`src/rtl/regfile_preload_seq.sv`:
```
// regfile_preload_seq
//
// Purpose:
//   Register-file preload sequencer. It buffers up to DEPTH (address, data)
//   entries from the host. On a `go` pulse it replays the entries into the
//   register-file write port, one per cycle, and holds the core stalled while
//   it does so. Entries whose address is >= NUM_REGS are skipped and set the
//   sticky addr_err flag.
//
// Optional feature (macro PRELOAD_VERIFY_EN):
//   When this macro is defined, a VERIFY pass follows the writes. It reads
//   every entry back through rf_raddr/rf_rdata and counts mismatches in
//   mismatch_cnt. When the macro is undefined, WRITE goes straight to DONE,
//   rf_raddr and mismatch_cnt are tied to 0, and rf_rdata is ignored.
//
// Ports:
//   clk, reset_n          clock (rising edge), async active-low reset
//   in_valid/in_ready     host entry handshake; in_addr/in_data carry the entry
//   go                    start replay (sampled only in IDLE)
//   busy, core_hold       high during WRITE/VERIFY (core stall request)
//   done                  one-cycle completion pulse
//   rf_we/rf_waddr/rf_wdata   register-file write port (registered)
//   rf_raddr/rf_rdata     register-file readback port (verify only)
//   count                 entries currently buffered
//   addr_err              sticky: an out-of-range entry was skipped
//   mismatch_cnt          verify mismatches from the last replay
module regfile_preload_seq #(
    parameter int DATA_W   = 8,
    parameter int NUM_REGS = 4,
    parameter int ADDR_W   = 2,
    parameter int DEPTH    = 8,
    parameter int CNT_W    = 4
) (
    input  logic              clk,
    input  logic              reset_n,
    input  logic              in_valid,
    output logic              in_ready,
    input  logic [ADDR_W-1:0] in_addr,
    input  logic [DATA_W-1:0] in_data,
    input  logic              go,
    output logic              busy,
    output logic              core_hold,
    output logic              done,
    output logic              rf_we,
    output logic [ADDR_W-1:0] rf_waddr,
    output logic [DATA_W-1:0] rf_wdata,
    output logic [ADDR_W-1:0] rf_raddr,
    input  logic [DATA_W-1:0] rf_rdata,
    output logic [CNT_W-1:0]  count,
    output logic              addr_err,
    output logic [CNT_W-1:0]  mismatch_cnt
);

    localparam int               IDX_W   = (DEPTH > 1) ? $clog2(DEPTH) : 1;
    localparam logic [CNT_W-1:0] DEPTH_C = CNT_W'(DEPTH);
    localparam logic [CNT_W-1:0] CNT_ONE = CNT_W'(1);

    typedef enum logic [1:0] {
        S_IDLE,
        S_WRITE,
        S_VERIFY,
        S_DONE
    } state_t;

    state_t state;

    logic [ADDR_W-1:0] buf_addr [DEPTH];
    logic [DATA_W-1:0] buf_data [DEPTH];

    logic [CNT_W-1:0]  idx;
    logic [CNT_W-1:0]  idx_next;
    logic              accept;
    logic [CNT_W-1:0]  count_next;
    logic [ADDR_W-1:0] first_addr;
    logic [DATA_W-1:0] first_data;
    logic [ADDR_W-1:0] cur_addr;
    logic [DATA_W-1:0] cur_data;

    // The comparison is widened to 32 bits so that it stays meaningful even
    // when ADDR_W cannot express any out-of-range address.
    function automatic logic addr_ok(input logic [ADDR_W-1:0] a);
        return (32'(a) < NUM_REGS);
    endfunction

    // Entries are accepted only in IDLE, while there is room, and never
    // while reset is held.
    assign in_ready   = reset_n && (state == S_IDLE) && (count < DEPTH_C);
    assign accept     = in_valid && in_ready;
    assign count_next = accept ? (count + CNT_ONE) : count;
    assign idx_next   = idx + CNT_ONE;

    // An entry that arrives in the same cycle as go, into an empty buffer,
    // becomes entry 0 before it reaches the buffer. It is therefore taken
    // straight from the input.
    assign first_addr = (count == '0) ? in_addr : buf_addr[0];
    assign first_data = (count == '0) ? in_data : buf_data[0];
    assign cur_addr   = buf_addr[idx[IDX_W-1:0]];
    assign cur_data   = buf_data[idx[IDX_W-1:0]];

    // Entry storage. It has no reset because its contents are meaningless
    // until count says otherwise.
    always_ff @(posedge clk) begin
        if (accept) begin
            buf_addr[count[IDX_W-1:0]] <= in_addr;
            buf_data[count[IDX_W-1:0]] <= in_data;
        end
    end

`ifdef PRELOAD_VERIFY_EN
    logic [ADDR_W-1:0] next_addr;
    assign next_addr = buf_addr[idx_next[IDX_W-1:0]];
`else
    logic unused_rdata;
    assign unused_rdata = ^rf_rdata;
    assign rf_raddr     = '0;
    assign mismatch_cnt = '0;
`endif

    // Sequencer FSM. All port-facing controls are registered. Each state
    // loads the value that the write/read ports need in the following cycle.
    always_ff @(posedge clk or negedge reset_n) begin
        if (!reset_n) begin
            state     <= S_IDLE;
            count     <= '0;
            idx       <= '0;
            rf_we     <= 1'b0;
            rf_waddr  <= '0;
            rf_wdata  <= '0;
            busy      <= 1'b0;
            core_hold <= 1'b0;
            done      <= 1'b0;
            addr_err  <= 1'b0;
`ifdef PRELOAD_VERIFY_EN
            rf_raddr     <= '0;
            mismatch_cnt <= '0;
`endif
        end else begin
            done  <= 1'b0;
            rf_we <= 1'b0;
            case (state)
                S_IDLE: begin
                    count <= count_next;
                    if (go) begin
                        if (count_next == '0) begin
                            state <= S_DONE;
                            done  <= 1'b1;
                        end else begin
                            state     <= S_WRITE;
                            busy      <= 1'b1;
                            core_hold <= 1'b1;
                            rf_we     <= addr_ok(first_addr);
                            rf_waddr  <= first_addr;
                            rf_wdata  <= first_data;
                            addr_err  <= !addr_ok(first_addr);
                            idx       <= CNT_ONE;
`ifdef PRELOAD_VERIFY_EN
                            mismatch_cnt <= '0;
`endif
                        end
                    end
                end
                // idx points at the next entry to present. Once it reaches
                // count, the last write has just landed.
                S_WRITE: begin
                    if (idx == count) begin
                        rf_waddr <= '0;
                        rf_wdata <= '0;
`ifdef PRELOAD_VERIFY_EN
                        state    <= S_VERIFY;
                        idx      <= '0;
                        rf_raddr <= buf_addr[0];
`else
                        state     <= S_DONE;
                        busy      <= 1'b0;
                        core_hold <= 1'b0;
                        done      <= 1'b1;
`endif
                    end else begin
                        rf_we    <= addr_ok(cur_addr);
                        rf_waddr <= cur_addr;
                        rf_wdata <= cur_data;
                        if (!addr_ok(cur_addr)) begin
                            addr_err <= 1'b1;
                        end
                        idx <= idx_next;
                    end
                end
`ifdef PRELOAD_VERIFY_EN
                // idx points at the entry being read in this cycle. Its read
                // data is compared at the end of the cycle.
                S_VERIFY: begin
                    if (addr_ok(cur_addr) && (rf_rdata != cur_data)) begin
                        mismatch_cnt <= mismatch_cnt + CNT_ONE;
                    end
                    if (idx_next == count) begin
                        state     <= S_DONE;
                        busy      <= 1'b0;
                        core_hold <= 1'b0;
                        done      <= 1'b1;
                        rf_raddr  <= '0;
                        idx       <= '0;
                    end else begin
                        idx      <= idx_next;
                        rf_raddr <= next_addr;
                    end
                end
`endif
                S_DONE: begin
                    count <= '0;
                    idx   <= '0;
                    state <= S_IDLE;
                end
                default: begin
                    state <= S_IDLE;
                end
            endcase
        end
    end

endmodule

```
`config.mk`:
```
export PLATFORM = asap7
export DESIGN_NAME = regfile_preload_seq
export DESIGN_NICKNAME = d
export VERILOG_FILES = /design/src/rtl/regfile_preload_seq.sv
export SDC_FILE = /design/constraint.sdc
export NUM_CORES = 1
export LEC_CHECK = 0
export ABC_AREA = 1
export ABC_CLOCK_PERIOD_IN_PS = 514
export BUFFER_PORTS_ARGS = -buffer_cell BUFx2_ASAP7_75t_R
export CORE_MARGIN = 1
export CORE_UTILIZATION = 55
export CORNER = BC
export CTS_CLUSTER_SIZE = 30
export DETAILED_ROUTE_END_ITERATION = 10
export PLACE_DENSITY = 0.76
export SETUP_SLACK_MARGIN = 50.0
export SYNTH_ARGS = -nofsm -noshare
export SYNTH_HDL_FRONTEND = slang
export SYNTH_SLANG_ARGS = --single-unit
```
`constraint.sdc`:
```
# times in ps, capacitances in fF
create_clock -name clk -period 514 [get_ports clk]
set_input_delay 102.8 -clock clk [delete_from_list [all_inputs] [get_ports clk]]
set_output_delay 102.8 -clock clk [all_outputs]
set_load 10 [all_outputs]
```
Word level (Yosys, flattened, before mapping)
Memory sizes are Yosys's and may differ from the RTL's.
Index checks and enable logic that the tools add are counted.
{"block": "op_classes", "shifts": 0, "mux": 34, "n_reduce_logical": 13, "div_mod_pow": 0, "bitwise_logic": 0, "n_mul": 0, "n_eq_ne": 7, "magnitude_cmp": 1, "n_addsub": 2}
{"cell": "8-bit 2-to-1 mux", "n": 4}
{"cell": "4-bit 2-to-1 mux", "n": 4}
{"cell": "8-bit case mux with 2 select lines", "n": 1}
{"cell": "2-bit 2-to-1 mux", "n": 7}
{"cell": "4-bit case mux with 3 select lines", "n": 1}
{"cell": "1-bit 2-to-1 mux", "n": 11}
{"cell": "4-bit by 1-bit adder with 4-bit output (second input constant)", "n": 2}
{"cell": "4-bit zero test", "n": 2}
{"cell": "2-bit inequality test (second input constant)", "n": 4}
{"cell": "2-bit case mux with 2 select lines", "n": 2}
{"cell": "4-bit case mux with 2 select lines", "n": 1}
{"cell": "4-bit AND reduction", "n": 2}
{"cell": "1-bit case mux with 2 select lines", "n": 3}
{"cell": "4-bit equality test", "n": 1}
{"cell": "4-bit < comparator (second input constant)", "n": 1}
{"cell": "2-bit nonzero test", "n": 2}
{"cell": "1-bit logical AND", "n": 3}
{"cell": "3-bit AND reduction", "n": 1}
{"cell": "3-bit nonzero test", "n": 1}
{"cell": "2-bit by 1-bit equality test with 1-bit output (second input constant)", "n": 1}
{"cell": "2-bit equality test (second input constant)", "n": 1}
{"cell": "2-bit zero test", "n": 1}
{"cell": "2-bit AND reduction", "n": 1}
{"block": "totals", "output_inout_bits": 26, "elab_cells": 67, "input_bits": 22, "latch_bits": 0, "mem_count": 2, "register_bits": 23, "romBits": 0, "ramBits": 80}
{"memory": "buf_data", "words": 8, "width": 8, "rd": 2, "rd_clocked_by_memory_dff": 0, "wr": 1, "line": "68", "rtl": "logic [DATA_W-1:0] buf_data [DEPTH];"}
{"memory": "buf_addr", "words": 8, "width": 2, "rd": 2, "rd_clocked_by_memory_dff": 0, "wr": 1, "line": "67", "rtl": "logic [ADDR_W-1:0] buf_addr [DEPTH];"}

Depth between registers and ports, before layout
Gate-level depths: netlist of the first run.
{"block": "logic_depth", "word_depth": 9, "depth_mapped": 10, "depth_no_buf": 10}

Worst setup path before layout of the first run
No wires, ideal clock.
{"block": "synth_timing", "path_type": "input port to flip-flop", "start": "in reset_n", "end": "reg rf_waddr[0]", "required_time_ps": 498.7, "stages": 9, "n_path_buf": 1, "setup_slack_ps": 252.0, "setup_time_ps": 15.3, "arrival_time_ps": 246.7, "cell_sequence": "NAND2x2 > NOR2x2 > AO21x1 > NAND2x2 > NAND3x2 > OAI21x1 > BUFx6f > NAND2x2 > OAI21x1"}
{"block": "synth_via", "elab_chain_len": 7}
{"element": "start, declared", "line": "35", "rtl": "input logic reset_n,"}
{"element": "1-bit logical AND (2 in series)", "line": "87", "rtl": "assign in_ready = reset_n && (state == S_IDLE) && (count < DEPTH_C);"}
{"element": "net in_ready", "line": "37", "rtl": "output logic in_ready,"}
{"element": "1-bit logical AND", "line": "88", "rtl": "assign accept = in_valid && in_ready;"}
{"element": "4-bit 2-to-1 mux", "line": "89", "rtl": "assign count_next = accept ? (count + CNT_ONE) : count;"}
{"element": "4-bit zero test", "line": "144", "rtl": "if (count_next == '0) begin"}
{"element": "2-bit inequality test (no line)"}
{"element": "3-bit AND reduction (no line)"}
{"element": "end signal, assigned", "line": "152", "rtl": "rf_waddr <= first_addr;"}
{"element": "end signal, assigned", "line": "180", "rtl": "rf_waddr <= cur_addr;"}
{"element": "end, declared", "line": "45", "rtl": "output logic [ADDR_W-1:0] rf_waddr,"}
The timed path passes the listed nets, and every way through them passes these cells.
A chain may end at the register's enable or synchronous reset.

Final worst setup path of the first run
{"block": "layout_timing", "start": "in reset_n", "end": "mem buf_data[6][3]"}
{"block": "layout_via", "elab_chain_len": 5}
{"element": "1-bit logical AND (2 in series)", "line": "87"}
{"element": "1-bit logical AND", "line": "88"}
{"element": "1-bit 2-to-1 mux", "line": "103", "rtl": "if (accept) begin"}
{"element": "1-bit 2-to-1 mux (not written as such)", "line": "105", "rtl": "buf_data[count[IDX_W-1:0]] <= in_data;"}
{"element": "end, declared", "line": "68"}
Every way passes these cells.

==> flow_summary.toml, run 1 <==
[die]
rows = 43
io_pins = 48
die_h_um = 13.9
dieArea_um2 = 192
core_area_um2 = 137
initial_core_util_pct = 56.5
die_x_um = 13.9

[timing]
fin_ws_ps = 198
min_period_ps = 316
final-setup-viol-count = 0
max_slew.worst_pin.slew_ps = 221
finalCritPeriodShare_pct = 61.5
finalHoldViolCount = 0
skew_ps = 4.47
maxSlewHeadroom_pct = 30.8
rsz0062_at_grt = "false"
fmax_ghz = 3.16
fin_tns_setup_ps = 0
final_max_slew_viol_count = 0

[worst_hold_path]
worstHoldPathType = "reg -> reg"
hold_end = "buf_addr[3][0]$_DFFE_PP_"
hold_start = "buf_addr[3][0]$_DFFE_PP_"
holdPathStages = 2

[synthesis]
ys_warn_count = 1
netlist_area_um2 = 77.6
synth_area_per_cell_um2 = 0.129
syn_inst = 601
yosys.area.top_type = "DFFHQNx1"
yosysUniqueCellTypes = 28
synth_top_area_share_pct = 30.1
ys_seq_elements = 103
synth_area_leaders = "DFFHQNx1, AO21x1, DFFASRHQNx1"
seq_area_frac_synth_pct = 41.3

[clocking]
worstSkewPairLatency_ps = 51
cts_resized = 0
clk_pin_slew_ps = 23
cts_tree = "built"
cts_made_buffers = 9
hold_buffers = 0
cts_setup_buffers = 0
clock_path_buffers = 2
cts_root_buf = "BUFx4"
cts_sinks = 103
htree_levels = 3

[worst_setup_path]
path_buf_inv = 1
slowest_delay_ps = 81
cp.depth = 7
required_ps = 563
critical_path.cell_chain = "BUFx2 > NAND2x2 > NOR2x2 > AND3x1 > AND3x1 > NOR2x1 > AO21x1"
critPathTopFamily = "simple AND/OR/NAND/NOR gates"
cp_common_cell = "AND3x1"
reg2reg_depth = 6
slowest_stage = "AND3x1"
startpoint_type = "input pin"
r2r_end = "idx[3]$_DFFE_PN0P_"
path_max_fanout = 24
worstSetupPathType = "in -> reg"
end_kind = "flop"
ff2ff_setup_slack_ps = 235
worstPathArrival_ps = 365
timing.rr.start = "idx[2]$_DFFE_PN0P_"

[power]
power_leakage_nw = 46.7
p_per_area_nw_per_um2 = 19100
total_power_mw = 1.55
vdd_drop_max_mv = 4.96

[placed_design]
hpwl_um = 939
port_buffers = 32
place_congestion = 0.545
pre_cts_slack_ps = 143

[cells_and_area]
fillers = 741
area_growth_syn_to_layout_pct = 5.11
final_common_cell = "AO21x1"
layout_common_cells = "AO21x1, DFFHQNx1, OA21x2"
drive_gt1_share_pct = 25.3
num_antenna_cells = 0
nNetsFinal = 638

[global_route]
first_global_vias = 4662
grt_max_degree = 45
track_usage_pct = 9.13
grt_pass1_wl_um = 2270
overflow = 0

[routing]
first_pass_iters = 4
drcViolationCount = 0
totalWireLength_um = 1390
initialDrtViolationCount = 106
routed-via-count = 5025
wl_per_cell_um = 1.97
drt.antenna.violating_nets = 0
avgViaCountPerCell = 7.11

[flow_run]
drv_cap = 0

[outcome]
outcome = "completed"
==> flip-flops by register name, summed over array words and instances (netlist names) <==
| name | count |
|---|---|
| state | 2 |
| rf_we | 1 |
| done | 1 |
| buf_data | 64 |
| buf_addr | 16 |
| core_hold | 1 |
| rf_wdata | 8 |
| idx | 4 |
| count | 4 |
| rf_waddr | 2 |
==> final cells by class <==
cell class	instances	area, µm²	share of cell area (%)
clock inverter	2	0.190	0.233
timing repair buffer	35	2.60	3.18
tie	30	1.31	1.61
clock buffer	14	2.06	2.52
tap	86	2.51	3.08
sequential	103	32.0	39.3
inverter	43	1.97	2.41
multi-input combinational	394	38.8	47.6
==> worst register-to-register path, stage delays in order (launching register included) <==
cell and delay, ps:
DFFASRHQNx1 100, INVx1 80, NAND2x1 30, XNOR2x2 29, NOR2x1 8, NAND2x1 10, OAI21x1 8
==> power breakdown <==
part,internal [mW],switching (mW)
Clock,0.106,0.104
Combinational,0.361,0.497
Sequential,0.430,0.0556
Total,0.896,0.657
==> stage by stage <==
step	std cells	instance area [µm²]	util, %	hold WS (ps)
finish	707	81.5	59.4	44.8
global route	707	81.5	59.4	46.5
CTS	707	81.5	59.4	44.8
detailed placement	691	79.3	57.7	44.0
global placement	691	79.3	57.7	44.1
floorplan	629	78.8	-	43.3
==> layer usage <==
metal	part of all wire [%]	wire, µm	GRT usage, %
M4	9.3	129	2.22
M5	2.3	32	2.59
M6	0	0	0
M2	38	531	21.2
M3	50	697	18.6
M7	0	0	0
==> kinds of logic after synthesis <==
family	after synthesis	share of synthesized area, %
compound gates	236	29.7
xor+xnor	6	1.24
buf+inv	102	8.48
flops	103	41.3
other cells	2	0.113
simple gates	152	19.2
==> synth_stat cells, drive strengths merged <==
master / n
OAI21: 18
TIELO: 1
AND2: 5
OA21: 73
NOR2: 51
NAND3: 5
NAND2: 72
AO21: 121
XOR2: 2
XNOR2: 4
AND3: 18
OR2: 1
DFFHQN: 80
OAI22: 3
TIEHI: 1
BUF: 59
AOI21: 21
INV: 43
DFFASRHQN: 23
==> worst max path at each step <==
stage | startpoint | endpoint | slack (ps)
after floorplan | reset_n | rf_waddr[0]$_DFFE_PN0P_ | 252
after global placement | reset_n | buf_addr[6][1]$_DFFE_PP_ | 148
after detailed placement | reset_n | buf_data[6][7]$_DFFE_PP_ | 143
after CTS | reset_n | in_ready | 199
after global routing | reset_n | buf_data[6][7]$_DFFE_PP_ | 191
final | reset_n | buf_data[6][3]$_DFFE_PP_ | 198
No activity file was read; power rests on OpenSTA's default activity.
==> inputs of run 2 (changes only) <==
--- a/config.mk
+++ b/config.mk
@@ -6,14 +6,14 @@
 export NUM_CORES = 1
 export LEC_CHECK = 0
 export ABC_AREA = 1
-export ABC_CLOCK_PERIOD_IN_PS = 514
+export ABC_CLOCK_PERIOD_IN_PS = 281
 export BUFFER_PORTS_ARGS = -buffer_cell BUFx2_ASAP7_75t_R
 export CORE_MARGIN = 1
-export CORE_UTILIZATION = 55
+export CORE_UTILIZATION = 54
 export CORNER = BC
 export CTS_CLUSTER_SIZE = 30
 export DETAILED_ROUTE_END_ITERATION = 10
-export PLACE_DENSITY = 0.76
+export PLACE_DENSITY = 0.78
 export SETUP_SLACK_MARGIN = 50.0
 export SYNTH_ARGS = -nofsm -noshare
 export SYNTH_HDL_FRONTEND = slang
==> constraint.sdc (replaced) <==
# times in ps, capacitances in fF
create_clock -name clk -period 281 [get_ports clk]
set_input_delay 56.2 -clock clk [delete_from_list [all_inputs] [get_ports clk]]
set_output_delay 56.2 -clock clk [all_outputs]
set_load 10 [all_outputs]
==> run 2 against run 1 <==
Global-route usage is 0.080 points higher. Critical path depth stayed put. Routed wire length is 2.7% higher. Register-to-register slack worse by 180 ps. Clock skew is 0.26 ps lower. Sequential share of layout area is 0.89 points lower. Sequential power is 82% higher. Setup slack worse by 140 ps. Clock-buffer cell count is 2 lower. Cell count is 2.8% higher. Critical path type is now reg -> reg. Highest routed layer unchanged.
==> flow_summary.toml, run 2 (synthesis gave the netlist of run 1 again) <==
[outcome]
outcome = "completed"

[cells_and_area]
num_antenna_cells = 0
drive_gt1_share_pct = 27.9
largest_register_ffs = 64
seq_area_um2 = 32.0
final_common_cell = "AO21x1"
layout.cells.non_filler = 727
nNetsFinal = 656
multi_input_area_um2 = 38.8
area_growth_syn_to_layout_pct = 7.56
layout_common_cells = "AO21x1, DFFHQNx1, OA21x2"
fillers = 713

[placed_design]
pre_cts_slack_ps = 45.3
hpwl_um = 984
dp.cells = 708
place_congestion = 0.561
port_buffers = 32

[power]
power_leakage_nw = 48.4
power.internal_mw = 1.60
total_power_mw = 2.84
power_frac_seq_pct = 31.2
p_sw_share_pct = 43.5
vdd_drop_max_mv = 8.03
combPwrFrac_pct = 57.2
p_per_area_nw_per_um2 = 34000
clkPwrFrac_pct = 11.6
net-switching-power_mw = 1.23

[worst_setup_path]
slowest_stage = "DFFASRHQNx1"
worstPathArrival_ps = 261
end_kind = "flop"
slowest_delay_ps = 54
startpoint_type = "flop"
critPathTopFamily = "compound AO/OA/AOI/OAI gates"
required_ps = 317
worstSetupPathType = "reg -> reg"
path_buf_inv = 1
critical_path.cell_chain = "INVx1 > AO21x1 > AO21x1 > AOI21x1 > OA21x2 > NOR2x1 > OAI21x1"
path_max_fanout = 20
cp_common_cell = "AO21x1"

[timing]
max_slew.worst_pin.slew_ps = 118
finalCritPeriodShare_pct = 80.1
maxSlewHeadroom_pct = 63.1
finalHoldViolCount = 0
fin_tns_setup_ps = 0
final_max_slew_viol_count = 0
min_period_ps = 225
skew_ps = 4.20
fin_ws_ps = 56.0
fmax_ghz = 4.44
final-setup-viol-count = 0
rsz0062_at_grt = "true"

[clocking]
worstSkewPairLatency_ps = 51
clk_pin_slew_ps = 25
cts_tree = "built"
hold_buffers = 0
cts_made_buffers = 9
cts_sinks = 103
htree_levels = 3
clock_path_buffers = 2
cts_root_buf = "BUFx4"

[die]
core_area_um2 = 142
io_pins = 48
die_h_um = 14.0
rows = 44
dieArea_um2 = 196
initial_core_util_pct = 54.7
die_x_um = 14.0

[routing]
avgViaCountPerCell = 6.97
drt.antenna.violating_nets = 0
first_pass_iters = 4
routed-via-count = 5064
drcViolationCount = 0
totalWireLength_um = 1430
initialDrtViolationCount = 75
wl_per_cell_um = 1.96

[global_route]
overflow = 0
grt_max_degree = 44
grt_pass1_wl_um = 2280
track_usage_pct = 9.21
first_global_vias = 4721

[flow_run]
drv_cap = 0

[worst_hold_path]
worstHoldPathType = "in -> async"
run 2: cell types whose count changed in the layout (fill, tap and decap cells not counted), sizes merged:
cell,previous run,this run
BUF,49,65
CKINVDC,0,2
run 2: layout make-up:
class | count | area share, %
Multi-Input combinational cell | 394 | 46.6
Sequential cell | 103 | 38.4
Timing Repair Buffer | 53 | 5.26
Tap cell | 88 | 3.08
Inverter | 43 | 2.43
Clock buffer | 12 | 1.66
Tie cell | 30 | 1.57
Clock inverter | 4 | 1.01
run 2: repair_timing:
item | CTS | global route
setup buffers | 1 | 2
pin swaps | 0 | 1
endpoints found under the hold margin | 0 | 0
setup endpoints to repair | 5 | 12
gates resized for setup | 2 | 6
run 2: through the flow:
step	util (%)	hold slack, ps	instance area [µm²]
after floorplan	-	39.3	78.8
final	58.8	20.5	83.4
after CTS	58.6	21.0	83.1
after global placement	57.0	44.1	80.8
after detailed placement	57.0	44.2	80.8
after global routing	58.8	19.2	83.4
run 2: path summary, 6_finish.rpt:
check	cells after the start	end	start	slack [ps]
max	7	rf_wdata[2]$_DFFE_PN0P_	idx[1]$_DFFE_PN0P_	56
min in group clk	3	state[1]$_DFFE_PN0P_	go	24
min	2	count[3]$_DFFE_PN0P_	reset_n	20
max in group asynchronous	2	rf_wdata[3]$_DFFE_PN0P_	reset_n	241
max reg2reg	7	rf_wdata[2]$_DFFE_PN0P_	idx[1]$_DFFE_PN0P_	56
min reg2reg	2	buf_data[3][2]$_DFFE_PP_	buf_data[3][2]$_DFFE_PP_	45
run 2: power by group through the flow:
stage,logic (mW),clock network [mW],registers [mW]
after floorplan,1.47,0,0.885
after global placement,1.58,0,0.905
after detailed placement,1.60,0,0.907
after CTS,1.61,0.333,0.883
after global routing,1.68,0.347,0.892
final,1.62,0.330,0.884
run 2: layer usage:
metal	vias up	global-route usage, %	routed length [µm]
M7	-	0	0
M6	0	0	0
M5	0	2.79	35
M4	46	1.76	114
M3	267	19.7	745
M2	2753	20.3	532
M1	1998	-	-
==> inputs of run 3 (changes only) <==
--- a/config.mk
+++ b/config.mk
@@ -6,7 +6,7 @@
 export NUM_CORES = 1
 export LEC_CHECK = 0
 export ABC_AREA = 1
-export ABC_CLOCK_PERIOD_IN_PS = 281
+export ABC_CLOCK_PERIOD_IN_PS = 200
 export BUFFER_PORTS_ARGS = -buffer_cell BUFx2_ASAP7_75t_R
 export CORE_MARGIN = 1
 export CORE_UTILIZATION = 54
==> constraint.sdc (replaced) <==
# times in ps, capacitances in fF
create_clock -name clk -period 200 [get_ports clk]
set_input_delay 40 -clock clk [delete_from_list [all_inputs] [get_ports clk]]
set_output_delay 40 -clock clk [all_outputs]
set_load 10 [all_outputs]
==> run 3 against run 2 <==
Clock power grew 52%. Via count grew 13%. Global-route usage increased by 1.4 points. Hold slack got worse by 17 ps. Combinational power up 80%. Final area increased by 17%. The flow now finishes with violations (setup timing). Maximum frequency rose by 3.5%. Power increased by 65%. Critical path depth rose by 4. Cell count up 11%. Die area did not move.
==> flow_summary.toml, run 3 (synthesis gave the netlist of run 1 again) <==
[outcome]
outcome = "complete, but fails checks"
violations = "setup timing"

[placed_design]
hpwl_um = 1020
port_buffers = 32
place_congestion = 0.574

[power]
total_power_mw = 4.67
p_per_area_nw_per_um2 = 47800
p_sw_share_pct = 40.9
power_leakage_nw = 67.0
combPwrFrac_pct = 62.6
clkPwrFrac_pct = 10.7
power_frac_seq_pct = 26.7
vdd_drop_max_mv = 14.5
net-switching-power_mw = 1.91
power.internal_mw = 2.76

[cells_and_area]
num_antenna_cells = 0
fillers = 636
nNetsFinal = 739
drive_gt1_share_pct = 42.5
largest_register_ffs = 64
fin_util_pct = 69.0
area_growth_syn_to_layout_pct = 26.1
final_common_cell = "AO21x1"
layout_common_cells = "AO21x1, DFFHQNx1, OA21x2"

[timing]
fmax_ghz = 4.60
fin_ws_ps = -17.3
final-setup-viol-count = 23
max_slew.worst_pin.slew_ps = 65.2
skew_ps = 5.05
final_max_slew_viol_count = 0
maxSlewHeadroom_pct = 79.6
holdWs_ps = 3.16
rsz0062_at_grt = "true"
min_period_ps = 217
finalHoldViolCount = 0
finalCritPeriodShare_pct = 109

[worst_hold_path]
worstHoldPathType = "in -> async"

[global_route]
grt_pass1_wl_um = 2600
first_global_vias = 5256
track_usage_pct = 10.6
grt_max_degree = 24
overflow = 0

[die]
core_area_um2 = 142
dieArea_um2 = 196
io_pins = 48
die_x_um = 14.0
die_h_um = 14.0
initial_core_util_pct = 54.7
rows = 44

[clocking]
clock_path_buffers = 2
worstSkewPairLatency_ps = 52
htree_levels = 3
cts_sinks = 103
cts_root_buf = "BUFx4"
cts_tree = "built"
hold_buffers = 0
clk_pin_slew_ps = 22
cts_made_buffers = 9

[worst_setup_path]
critPathTopFamily = "simple AND/OR/NAND/NOR gates"
worstSetupPathType = "reg -> reg"
required_ps = 238
critical_path.cell_chain = "NAND2x2 > INVx1 > NAND2x2 > OAI21x1 > NOR2x1 > NAND2x1 > NOR2x1 > AOI21x1 > BUFx6f > NAND2x1 > OAI21x1"
path_buf_inv = 2
path_max_fanout = 4
slowest_delay_ps = 52
end_kind = "flop"
ff2ff_setup_slack_ps = -17
startpoint_type = "flop"
slowest_stage = "DFFASRHQNx1"
worstPathArrival_ps = 256

[routing]
totalWireLength_um = 1760
avgViaCountPerCell = 7.09
wl_m2_um = 629
drcViolationCount = 0
drt.antenna.violating_nets = 0
initialDrtViolationCount = 106
route.m3.wl_um = 890
routed-via-count = 5745
wl_m4_um = 188
first_pass_iters = 4
wl_per_cell_um = 2.17

[flow_run]
drv_cap = 0
## run 3: metal layers
| metal | share of wire [%] | GRT usage, % |
|---|---|---|
| M2 | 36 | 23.8 |
| M4 | 11 | 2.53 |
| M3 | 51 | 22.2 |
| M7 | 0 | 0 |
| M5 | 2.8 | 2.52 |
| M6 | 0 | 0 |
## run 3: repair_timing
action,in CTS,in global routing
endpoints found under the setup margin,120,121
gates cloned,10,9
setup buffers,22,11
pin swaps,14,17
resized for setup,108,59
## run 3: per-stage QoR
step	cells	TNS (ps)	area (µm²)	setup slack, ps
floorplan	629	-557	78.9	-21.4
global placement	742	-94.4	84.9	-8.95
detailed placement	742	-195	84.9	-13.5
CTS	790	-143	93.2	-11.1
global route	810	-414	97.8	-23.0
finish	810	-212	97.8	-17.3
## run 3: cell type report
class	instances	area [µm²]	share of cell area [%]
multi-input cells	395	41.2	42.2
flip-flops and latches	103	32.0	32.8
repair buffers	135	16.1	16.4
well taps	88	2.57	2.62
inverters	43	2.25	2.30
clock buffers	11	1.43	1.46
tie cells	30	1.31	1.34
clock inverters	5	0.919	0.939
## run 3: final timing paths
check                                    startpoint                        to  cells after the start
setup / recovery               count[3]$_DFFE_PN0P_        idx[3]$_DFFE_PN0P_                     11
hold / removal                              reset_n      count[3]$_DFFE_PN0P_                      2
setup reg to reg               count[3]$_DFFE_PN0P_        idx[3]$_DFFE_PN0P_                     11
hold reg to reg            buf_data[3][5]$_DFFE_PP_  buf_data[3][5]$_DFFE_PP_                      2
max in group asynchronous                   reset_n   rf_wdata[4]$_DFFE_PN0P_                      2
min in group clk                                 go            done$_DFF_PN0_                      3
## run 3: power by group through the flow
stage / clock, mW / sequential (mW) / combinational (mW)
5_1_grt: 0.520 / 1.26 / 3.02
2_1_floorplan: 0 / 1.24 / 2.06
3_5_place_dp: 0 / 1.26 / 2.50
6_report: 0.502 / 1.25 / 2.92
3_3_place_gp: 0 / 1.26 / 2.48
4_1_cts: 0.499 / 1.24 / 2.84
